`src/rtl/nmos_clk_gen.sv`:
```
// -----------------------------------------------------------------------------
// nmos_clk_gen
//
// Two-phase non-overlapping clock sequencer for the NMOS cell library. The
// sequence is PH1, GAP1, PH2, GAP2. It advances one tick per rising edge of
// main_clk. The outputs are level windows (phi1/phi2) and one-tick capture
// strobes (C1/C2). The cells sample these strobes at posedge main_clk.
//
// Parameters:
//   HIGH_W  main_clk cycles each phase is high (>=1)
//   GAP_W   dead cycles between phases (>=1)
//   CNT_W   width of the completed-cycle counter
//
// Ports:
//   main_clk  in   fast clock; all state updates on its rising edge
//   rst_n     in   synchronous active-low reset
//   run       in   level; 1 = free-run phase cycles
//   step      in   one-tick pulse; while idle, runs exactly one phase cycle
//   phi1      out  PHI1 level window
//   phi2      out  PHI2 level window
//   C1        out  PHI1 capture strobe, last tick of the phi1 window
//   C2        out  PHI2 capture strobe, last tick of the phi2 window
//   busy      out  1 whenever a phase cycle is in progress
//   cyc_cnt   out  number of completed phase cycles (wraps)
// -----------------------------------------------------------------------------
module nmos_clk_gen #(
  parameter int HIGH_W = 2,
  parameter int GAP_W  = 1,
  parameter int CNT_W  = 32
) (
  input  logic             main_clk,
  input  logic             rst_n,
  input  logic             run,
  input  logic             step,
  output logic             phi1,
  output logic             phi2,
  output logic             C1,
  output logic             C2,
  output logic             busy,
  output logic [CNT_W-1:0] cyc_cnt
);

  // The tick counter must hold the longest dwell, whether phase or gap.
  localparam int MAX_T  = (HIGH_W > GAP_W) ? HIGH_W : GAP_W;
  localparam int TCNT_W = (MAX_T > 1) ? $clog2(MAX_T) : 1;

  localparam logic [TCNT_W-1:0] HIGH_LAST = TCNT_W'(HIGH_W - 1);
  localparam logic [TCNT_W-1:0] GAP_LAST  = TCNT_W'(GAP_W - 1);

  localparam logic [2:0] S_IDLE = 3'd0;
  localparam logic [2:0] S_PH1  = 3'd1;
  localparam logic [2:0] S_GAP1 = 3'd2;
  localparam logic [2:0] S_PH2  = 3'd3;
  localparam logic [2:0] S_GAP2 = 3'd4;

  logic [2:0]        state_q,     state_d;
  logic [TCNT_W-1:0] tcnt_q,      tcnt_d;
  logic              step_pend_q, step_pend_d;
  logic [CNT_W-1:0]  cyc_cnt_q,   cyc_cnt_d;

  always_comb begin
    state_d     = state_q;
    tcnt_d      = tcnt_q;
    step_pend_d = step_pend_q;
    cyc_cnt_d   = cyc_cnt_q;

    case (state_q)
      S_IDLE: begin
        // run and step are only considered here. A step that arrives while
        // busy is dropped, not queued.
        if (run || step) begin
          state_d     = S_PH1;
          tcnt_d      = '0;
          step_pend_d = step;
        end
      end

      S_PH1: begin
        if (tcnt_q == HIGH_LAST) begin
          state_d = S_GAP1;
          tcnt_d  = '0;
        end else begin
          tcnt_d = tcnt_q + TCNT_W'(1);
        end
      end

      S_GAP1: begin
        if (tcnt_q == GAP_LAST) begin
          state_d = S_PH2;
          tcnt_d  = '0;
        end else begin
          tcnt_d = tcnt_q + TCNT_W'(1);
        end
      end

      S_PH2: begin
        if (tcnt_q == HIGH_LAST) begin
          state_d = S_GAP2;
          tcnt_d  = '0;
        end else begin
          tcnt_d = tcnt_q + TCNT_W'(1);
        end
      end

      S_GAP2: begin
        if (tcnt_q == GAP_LAST) begin
          // The cycle is complete. Only run decides whether another cycle
          // starts, so a finished step returns to idle.
          cyc_cnt_d   = cyc_cnt_q + CNT_W'(1);
          step_pend_d = 1'b0;
          tcnt_d      = '0;
          state_d     = run ? S_PH1 : S_IDLE;
        end else begin
          tcnt_d = tcnt_q + TCNT_W'(1);
        end
      end

      default: begin
        state_d = S_IDLE;
        tcnt_d  = '0;
      end
    endcase
  end

  always_ff @(posedge main_clk) begin
    if (!rst_n) begin
      state_q     <= S_IDLE;
      tcnt_q      <= '0;
      step_pend_q <= 1'b0;
      cyc_cnt_q   <= '0;
    end else begin
      state_q     <= state_d;
      tcnt_q      <= tcnt_d;
      step_pend_q <= step_pend_d;
      cyc_cnt_q   <= cyc_cnt_d;
    end
  end

  // Decode only from registered state, so the outputs cannot glitch.
  assign phi1    = (state_q == S_PH1);
  assign phi2    = (state_q == S_PH2);
  assign C1      = (state_q == S_PH1) && (tcnt_q == HIGH_LAST);
  assign C2      = (state_q == S_PH2) && (tcnt_q == HIGH_LAST);
  assign busy    = (state_q != S_IDLE);
  assign cyc_cnt = cyc_cnt_q;

endmodule
```
`config.mk`:
```
export PLATFORM = ihp-sg13g2
export DESIGN_NAME = nmos_clk_gen
export DESIGN_NICKNAME = d
export VERILOG_FILES = /design/src/rtl/nmos_clk_gen.sv
export SDC_FILE = /design/constraint.sdc
export NUM_CORES = 1
export LEC_CHECK = 0
export ABC_AREA = 0
export BUFFER_PORTS_ARGS = -buffer_cell sg13g2_buf_2
export CAP_MARGIN = 15
export CORE_MARGIN = 20
export CORE_UTILIZATION = 45
export DETAILED_ROUTE_END_ITERATION = 10
export GPL_ROUTABILITY_DRIVEN = 0
export GPL_TIMING_DRIVEN = 0
export PLACE_DENSITY = 0.72
export SLEW_MARGIN = 40
export SYNTH_ARGS = -nofsm -noshare
export SYNTH_HDL_FRONTEND = slang
export SYNTH_SLANG_ARGS = --single-unit
```
`constraint.sdc`:
```
create_clock -name main_clk -period 3.18 [get_ports main_clk]
set_clock_uncertainty 0.2 [all_clocks]
set_input_delay 0.318 -clock main_clk [delete_from_list [all_inputs] [get_ports main_clk]]
set_output_delay 0.318 -clock main_clk [all_outputs]
set_load 0.02 [all_outputs]
```
==> results of run 1 <==
## synthesized netlist by cell type (all sizes together)
master | n | area share, %
and4 | 3 | 1.3
or3 | 2 | 0.75
nand3 | 14 | 3.8
nand2 | 9 | 1.9
and3 | 2 | 0.75
xnor2 | 5 | 2.2
a21oi | 6 | 1.6
tiehi | 1 | 0.22
inv | 4 | 0.65
xor2 | 27 | 12
nor2 | 37 | 8.1
nand2b | 4 | 1.2
and2 | 10 | 2.7
or2 | 1 | 0.32
nor4 | 2 | 0.97
nand4 | 14 | 4.5
o21ai | 3 | 0.81
dfrbpq | 36 | 52
buf | 8 | 2.9
nor3 | 5 | 1.3
## critical path, cell delays in order, from the launching register on
cell      delay, ns
dfrbpq_1       0.18
buf_4          0.09
buf_1          0.15
nand2b_2       0.10
nor4_2         0.43
buf_8          0.18
buf_1          0.18
nand4_1        0.18
xor2_1         0.13
nor2_1         0.05
## worst paths after layout
check,endpoint,depth (start not counted),from,slack (ns)
worst min register to register,cyc_cnt[30]$_SDFFE_PN0P_,2,cyc_cnt[30]$_SDFFE_PN0P_,0.13
worst max register to register,cyc_cnt[17]$_SDFFE_PN0P_,9,state_q[2]$_SDFFE_PN0P_,1.19
worst max-delay path,cyc_cnt[17]$_SDFFE_PN0P_,9,state_q[2]$_SDFFE_PN0P_,1.19
worst min-delay path,state_q[0]$_SDFFE_PN0P_,3,rst_n,0.07
## registers in the layout, indices dropped and copies added (netlist names)
name,cells
cyc_cnt,32
state_q,3
tcnt_q,1
## cell type report
class,count,area (um2),area share (%)
plain buffers,8,97.98,2.335
inverters,4,21.77,0.5188
tie cells,36,261.3,6.226
multi-input cells,144,1479,35.24
clock inverters,4,21.77,0.5188
repair buffers,48,420.9,10.03
clock buffers,9,130.6,3.113
flip-flops and latches,36,1764,42.02
## per-layer routing
layer | routed length, um | global-route usage [%] | vias to the layer above
Metal1 | - | - | 836
Metal3 | 2462 | 7.919 | 9
Metal4 | 22 | 0 | 0
Metal5 | 0 | 0 | -
Metal2 | 3050 | 13.46 | 624
## power by group through the flow
stage / Sequential (mW) / Combinational [mW] / Clock (mW)
2_1_floorplan: 0.624 / 0.0183 / 0
3_3_place_gp: 0.625 / 0.0254 / 0
3_5_place_dp: 0.624 / 0.0277 / 0
4_1_cts: 0.616 / 0.0278 / 0.217
5_1_grt: 0.616 / 0.0316 / 0.236
6_report: 0.616 / 0.0281 / 0.208
## through the flow
step	hold slack [ns]	setup WS [ns]	instances	power, mW	instance area, um2
floorplan	0.1200	1.707	228	0.6421	3623
global placement	0.1182	1.479	268	0.6501	3986
detailed placement	0.1197	1.198	276	0.6514	4044
CTS	0.06289	1.181	289	0.8613	4197
global route	0.05470	1.022	289	0.8831	4197
finish	0.07120	1.187	289	0.8527	4197
## cell families after synthesis
family	after synthesis
AOI/OAI and AO/OA	9
DFF	36
buffers and inverters	12
and+or+nand+nor	103
other	1
xor gates and xnor gates	32
==> flow_summary.yaml, run 1 <==
floorplan:
  io_pins: 41
  tap_cells: 0
  die_x_um: 126.5
  initial_core_util_pct: 47.16
  dieHeight_um: 126.5
  coreArea_mm2: 0.007145
  die-area_mm2: 0.01601
  rows: 22
clocking:
  h-tree-depth: 3
  clk_latency_ns: 0.22
  holdBufCountCts: 0
  cts_max_path_buffers: 2
  cts.sinks: 36
  clkTransAtPathRegs_ns: 0.04
  ctsResizeCount: 0
  cts_buffers: 9
  cts_setup_buffers: 0
  root_buffer: "buf_4"
  cts_tree: "built"
logic_synthesis:
  synth_mux_area_share_pct: 0
  synth_comb_area_leader: "simple AND/OR/NAND/NOR gates"
  synth-seq-cells: 36
  synthCells: 193
  synth-simple-area-share_pct: 27.68
  syn_area_mm2: 0.003369
  synth.yosys.seq_area_share_pct: 52.34
  avgSynthCellArea_um2: 17.46
  synth_compound_gate_area_share_pct: 2.423
  ys_types: 25
  yosysWarnings: 1
  synth_xor_area_share_pct: 13.79
layout:
  layout_commonest_cell: "buf_2"
  drive_above_1_share_pct: 19.38
  fill_cells: 396
  layout_common_cells: "40 x buf_2, 36 x nor2_1, 36 x dfrbpq_1, 36 x tiehi, 27 x xor2_1"
  layout.nets: 291
  area_growth_pct: 24.56
  n_antenna_cell: 0
  postLayoutCoreUtil_pct: 58.74
run_status:
  status: "finished, final reports clean"
job:
  cap_violations: 0
power:
  switching_power_mw: 0.1218
  sw_frac_of_total_pct: 14.28
  pwr-share-comb_pct: 3.3
  ir_drop_uv: 1946
  seqPwrFrac_pct: 72.3
  power_frac_clock_pct: 24.4
  p_leak_nw: 200.4
  p_int_mw: 0.7307
  p_per_area_mw_per_mm2: 203.2
grt:
  grt_pass1_wl_mm: 9.043
  antenna_found_initial: 0
  grt_max_degree: 9
  grt_usage_pct: 5.164
  grt_pass1_vias: 1508
  grt_remaining_overflow: 0
route:
  dr.pass1.iters: 4
  vias: 1469
  drt_iter0_markers: 47
  wire_per_inst_um: 19.15
  drt_wl_total_mm: 5.535
  antenna_left: 0
  drc_errors: 0
  vias_per_cell: 5.083
sta:
  worstMarginPinSlew_ns: 0.4716
  min_period_ns: 1.993
  rsz0062_at_grt: "no"
  fin_crit_sh_pct: 62.69
  fanout_violations: 0
  finalSetupViolCount: 0
  slew_headroom_pct: 81.19
  setup_tns_ns: 0
  slew_viol_final: 0
  finalHoldViolations: 0
  max_freq_ghz: 0.5017
placement:
  hpwl_mm: 4.347
  io_buffers: 40
setup_path:
  required_ns: 3.08
  path_max_fanout: 8
  crit_path_start_kind: "flop"
  arrival_ns: 1.89
  crit_type: "flop to flop"
  cp-end-kind: "flop"
min_path:
  hp-class: "primary input to flop"
Power figures use the tool's default switching activity.
==> run 2, diff against run 1 <==
--- a/config.mk
+++ b/config.mk
@@ -5,7 +5,7 @@
 export SDC_FILE = /design/constraint.sdc
 export NUM_CORES = 1
 export LEC_CHECK = 0
-export ABC_AREA = 0
+export ABC_AREA = 1
 export BUFFER_PORTS_ARGS = -buffer_cell sg13g2_buf_2
 export CAP_MARGIN = 15
 export CORE_MARGIN = 20
@@ -13,7 +13,7 @@
 export DETAILED_ROUTE_END_ITERATION = 10
 export GPL_ROUTABILITY_DRIVEN = 0
 export GPL_TIMING_DRIVEN = 0
-export PLACE_DENSITY = 0.72
+export PLACE_DENSITY = 0.73
 export SLEW_MARGIN = 40
 export SYNTH_ARGS = -nofsm -noshare
 export SYNTH_HDL_FRONTEND = slang
==> constraint.sdc (replaced) <==
create_clock -name main_clk -period 2.1 [get_ports main_clk]
set_clock_uncertainty 0.2 [all_clocks]
set_input_delay 0.21 -clock main_clk [delete_from_list [all_inputs] [get_ports main_clk]]
set_output_delay 0.21 -clock main_clk [all_outputs]
set_load 0.02 [all_outputs]
==> flow_summary.yaml, run 2 <==
setup_path:
  crit_type: "flop to flop"
  r2r_cells: 11
  rrSetupSlack_ns: 0.11
  required_ns: 2.01
  startpoint: "cyc_cnt[0]$_SDFFE_PN0P_"
  path_max_fanout: 5
  rr_endpoint: "cyc_cnt[28]$_SDFFE_PN0P_"
  crit_path_start_kind: "flop"
  arrival_ns: 1.90
  cp-end-kind: "flop"
  r2r_start: "cyc_cnt[0]$_SDFFE_PN0P_"
clocking:
  cts_buffers: 9
  clkTransAtPathRegs_ns: 0.04
  holdBufCountCts: 0
  clk_latency_ns: 0.22
  h-tree-depth: 3
  cts.sinks: 36
  cts_tree: "built"
  root_buffer: "buf_4"
  cts_max_path_buffers: 2
sta:
  rsz0062_at_grt: "yes"
  fin_crit_sh_pct: 94.99
  finalSetupViolCount: 0
  postLayoutSetupSlackWorst_ns: 0.1053
  slew_viol_final: 0
  worstMarginPinSlew_ns: 0.1944
  min_period_ns: 1.995
  max_freq_ghz: 0.5013
  fanout_violations: 0
  slew_headroom_pct: 92.25
  finalHoldViolations: 0
  setup_tns_ns: 0
logic_synthesis:
  yosys.area.top_type: "dfrbpq_1"
  syn_area_mm2: 0.003206
  yosysMostFrequentCell: "nor2_1"
  ys_types: 24
  synth_area_leaders: "dfrbpq_1 55%, nor3_1 8.8%, nor2_1 8.6%, inv_1 5.3%, nand2_1 4.1%"
  ys.flop_type: "dfrbpq_1"
  synth-seq-cells: 36
  synth.yosys.seq_area_share_pct: 55.01
  synth_top_cell_area_share_pct: 55.01
  avgSynthCellArea_um2: 15.27
  synth_commonest_cells: "38 x nor2_1, 36 x dfrbpq_1, 31 x inv_1, 31 x nor3_1, 18 x nand2_1"
  yosysWarnings: 1
  synthCells: 210
grt:
  antenna_found_initial: 0
  grt_pass1_vias: 1570
  grt_pass1_wl_mm: 9.396
  grt_remaining_overflow: 0
  grt_usage_pct: 5.461
  grt_max_degree: 9
floorplan:
  rows: 21
  coreArea_mm2: 0.006668
  tap_cells: 0
  die-area_mm2: 0.01548
  io_pins: 41
  die_x_um: 124.4
  dieHeight_um: 124.4
  initial_core_util_pct: 48.08
placement:
  dp_slack_ns: -0.1635
  hpwl_mm: 4.625
  io_buffers: 40
power:
  ir_drop_uv: 3508
  p_per_area_mw_per_mm2: 328.5
  p_leak_nw: 170.1
job:
  cap_violations: 0
run_status:
  status: "finished, final reports clean"
min_path:
  min_to: "state_q[0]$_SDFFE_PN0P_"
  hp-class: "primary input to flop"
  holdPathStages: 3
  hold_start: "run"
route:
  drt_iter0_markers: 105
  dr.pass1.iters: 4
  drc_errors: 0
  drt_wl_total_mm: 6.050
  antenna_left: 0
  vias: 1621
  vias_per_cell: 5.130
  wire_per_inst_um: 19.15
layout:
  layout_common_cells: "40 x buf_2, 37 x nor2_1, 36 x tiehi"
  layout.nets: 318
  n_antenna_cell: 0
  area_growth_pct: 28.69
  largest_register_ffs: 32
  layout_commonest_cell: "buf_2"
  ff_latch_area_mm2: 0.001769
  multi_input_area_mm2: 0.001259
  fill_cells: 381
  drive_above_1_share_pct: 19.94
==> run 2: cell count changes after synthesis, moves of 9 or more <==
cell     delta
nand2_1     +9
inv_1      +27
xor2_1     -27
nor3_1     +26
nand4_1    -11
==> run 2: cell type report <==
type                    count  area share [%]
flip-flops and latches     36           42.88
multi-input cells         139           30.52
repair buffers             58           11.96
tie cells                  36           6.332
inverters                  31           4.090
clock buffers               9           3.166
clock inverters             4          0.5277
plain buffers               3          0.5277
==> run 2: where the power goes <==
group | switching [mW] | internal [mW]
registers | 0.00678 | 0.942
clock network | 0.160 | 0.163
logic | 0.0549 | 0.0289
==> run 2: metal layers <==
layer / routed length [um] / up-vias / share of wire (%) / track usage, %
Metal3: 2614 / 30 / 43 / 8.659
Metal2: 3292 / 702 / 54 / 13.82
Metal5: 0 / - / 0 / 0
Metal1: - / 889 / - / -
Metal4: 142 / 0 / 2.3 / 0
==> run 2: timing repair <==
action                                  CTS  global route
endpoints found under the setup margin    3             6
resized for setup                         0             5
pin swaps                                 3            12
setup buffers                             3            12
==> run 2: logic make-up (layout without fill, tap and decap cells) <==
family | count (synthesis) | in the layout | share of synthesized area [%]
other | 1 | 36 | 0.2264
AO/OA/AOI/OAI | 14 | 14 | 4.131
AND/OR/NAND/NOR | 125 | 125 | 34.69
flip-flops | 36 | 36 | 55.01
buffers and inverters | 34 | 105 | 5.942
==> run 2: critical path, stage by stage, from the launching register on <==
cell and delay (ns):
dfrbpq_1 0.22, nand3_1 0.17, nor3_2 0.14, nand3_1 0.15
nor3_2 0.17, nand3_1 0.14, nor3_2 0.14, nand3_1 0.14
nor3_2 0.18, nand2_2 0.10, nand2b_2 0.03, nor2b_2 0.09
==> run 2: stage by stage <==
stage               power [mW]  utilization, %  cell area [um2]  std cells  hold WS [ns]
floorplan                1.009               -             3460        245        0.1303
global placement         1.031           57.33             3823        285       0.08694
detailed placement       1.034           57.66             3845        288       0.09054
CTS                      1.352           60.27             4019        304      0.008908
global route             1.401           61.88             4126        316       0.01026
finish                   1.355           61.88             4126        316       0.01172
==> run 2: how the worst max path moves through the flow <==
stage / cells past startpoint / to
after global placement: 12 / cyc_cnt[28]$_SDFFE_PN0P_
after floorplan: 12 / cyc_cnt[28]$_SDFFE_PN0P_
final: 11 / cyc_cnt[28]$_SDFFE_PN0P_
after global routing: 12 / cyc_cnt[28]$_SDFFE_PN0P_
after CTS: 12 / cyc_cnt[28]$_SDFFE_PN0P_
after detailed placement: 12 / cyc_cnt[28]$_SDFFE_PN0P_
==> run 3, diff against run 2 <==
--- a/config.mk
+++ b/config.mk
@@ -13,6 +13,7 @@
 export DETAILED_ROUTE_END_ITERATION = 10
 export GPL_ROUTABILITY_DRIVEN = 0
 export GPL_TIMING_DRIVEN = 0
+export MAX_ROUTING_LAYER = Metal4
 export PLACE_DENSITY = 0.73
 export SLEW_MARGIN = 40
 export SYNTH_ARGS = -nofsm -noshare
==> flow_summary.yaml, run 3 (same netlist as run 2, synthesis figures left out) <==
run_status:
  status: "finished, final reports clean"
setup_path:
  max_stage_delay_ns: 0.20
  critPathBufInv: 0
  startpoint: "state_q[0]$_SDFFE_PN0P_"
  r2r_start: "state_q[0]$_SDFFE_PN0P_"
  crit_type: "flop to flop"
  required_ns: 2.00
  cp-end-kind: "flop"
  crit_chain: "nor2_2 -> nand3_1 -> nor3_2 -> nand3_1 -> nor3_2 -> nand3_1 -> nor3_2 -> nand3_1 -> nor3_2 -> nand2_2 -> nand2b_2 -> nor2b_2"
  cpMaxStageDelayCell: "dfrbpq_2"
  path_max_fanout: 4
  rrSetupSlack_ns: 0.10
  crit_family: "simple AND/OR/NAND/NOR gates"
  rr_endpoint: "cyc_cnt[28]$_SDFFE_PN0P_"
  crit_path_start_kind: "flop"
  r2r_cells: 12
  arrival_ns: 1.90
layout:
  layout_commonest_cell: "buf_2"
  drive_above_1_share_pct: 19.94
  finalInstanceArea_mm2: 0.004126
  multi_input_area_mm2: 0.001259
  area_growth_pct: 28.69
  fill_cells: 381
  largest_register_ffs: 32
  n_antenna_cell: 0
  layout.nets: 318
  layout.cells.non_filler: 316
  layout_common_cells: "40 x buf_2, 37 x nor2_1, 36 x tiehi"
  ff_latch_area_mm2: 0.001769
sta:
  worstMarginPinSlew_ns: 0.1885
  finalSetupViolCount: 0
  fin_crit_sh_pct: 95.14
  slew_headroom_pct: 92.48
  slew_viol_final: 0
  fin_hold_ws_ns: 0.01390
  finalHoldViolations: 0
  min_period_ns: 1.998
  fanout_violations: 0
  rsz0062_at_grt: "yes"
  setup_tns_ns: 0
  max_freq_ghz: 0.5005
power:
  power.total_mw: 1.353
  ir_drop_uv: 3508
  p_per_area_mw_per_mm2: 327.8
  p_leak_nw: 170.1
clocking:
  h-tree-depth: 3
  cts_buffers: 9
  clk_latency_ns: 0.22
  cts.sinks: 36
  root_buffer: "buf_4"
  cts_max_path_buffers: 2
  clkTransAtPathRegs_ns: 0.04
  cts_tree: "built"
floorplan:
  tap_cells: 0
  rows: 21
  dieHeight_um: 124.4
  die_x_um: 124.4
  initial_core_util_pct: 48.08
  coreArea_mm2: 0.006668
  die-area_mm2: 0.01548
  io_pins: 41
route:
  vias: 1613
  dr.pass1.iters: 4
  vias_per_cell: 5.104
  drt_iter0_markers: 97
  drc_errors: 0
  wire_per_inst_um: 19.09
  drt_wl_total_mm: 6.032
  antenna_left: 0
grt:
  antenna_found_initial: 0
  grt_pass1_wl_mm: 9.410
  grt_max_degree: 9
  grt_remaining_overflow: 0
  grt_usage_pct: 7.617
  grt_pass1_vias: 1578
placement:
  io_buffers: 40
  hpwl_mm: 4.625
  place_inst: 288
  placed_area_mm2: 0.003845
min_path:
  hold_start: "run"
  holdPathStages: 3
  hp-class: "primary input to flop"
  min_to: "state_q[0]$_SDFFE_PN0P_"
job:
  cap_violations: 0
## run 3: through the flow
stage	setup WS (ns)	util (%)
6_report	0.1020	61.88
5_1_grt	-0.03652	61.88
4_1_cts	0.008922	60.27
3_5_place_dp	-0.1635	57.66
3_3_place_gp	-0.1504	57.33
2_1_floorplan	0.2001	-
## run 3: how the worst max path moves through the flow
stage	endpoint	slack, ns	depth (start not counted)
final	cyc_cnt[28]$_SDFFE_PN0P_	0.10	12
after global routing	cyc_cnt[28]$_SDFFE_PN0P_	-0.04	12
after CTS	cyc_cnt[28]$_SDFFE_PN0P_	0.009	12
after detailed placement	cyc_cnt[28]$_SDFFE_PN0P_	-0.16	12
after global placement	cyc_cnt[28]$_SDFFE_PN0P_	-0.15	12
after floorplan	cyc_cnt[28]$_SDFFE_PN0P_	0.20	12
## run 3: timing repair
item,4_1_cts,5_1_grt
pin swaps,3,12
setup endpoints to repair,3,6
endpoints found under the hold margin,0,0
resized for setup,0,5
gates cloned,0,0
setup buffers,3,12
hold buffers,0,0
## run 3: power breakdown
part	total (mW)	internal, mW	switching, mW
combinational	0.0833	0.0289	0.0544
clock	0.320	0.163	0.158
sequential	0.949	0.942	0.00690
total	1.35	1.13	0.219
## run 3: worst register-to-register path: cells and delay by family (launching register included)
kind | cells | stage delay [ns]
and+or+nand+nor | 12 | 1.51
DFF | 1 | 0.20
## run 3: final cells by class
type	instances	area share, %
timing repair buffer	58	11.96
sequential	36	42.88
clock inverter	4	0.5277
buffer	3	0.5277
clock buffer	9	3.166
tie	36	6.332
inverter	31	4.090
multi-input combinational	139	30.52
## run 3: per-layer routing
metal   vias to the layer above  routed length (um)  GRT usage, %
Metal1                      888                   -             -
Metal2                      696                3275         13.76
Metal3                       29                2615         8.727
Metal4                        0                 141             0
Metal5                        -                   0             -
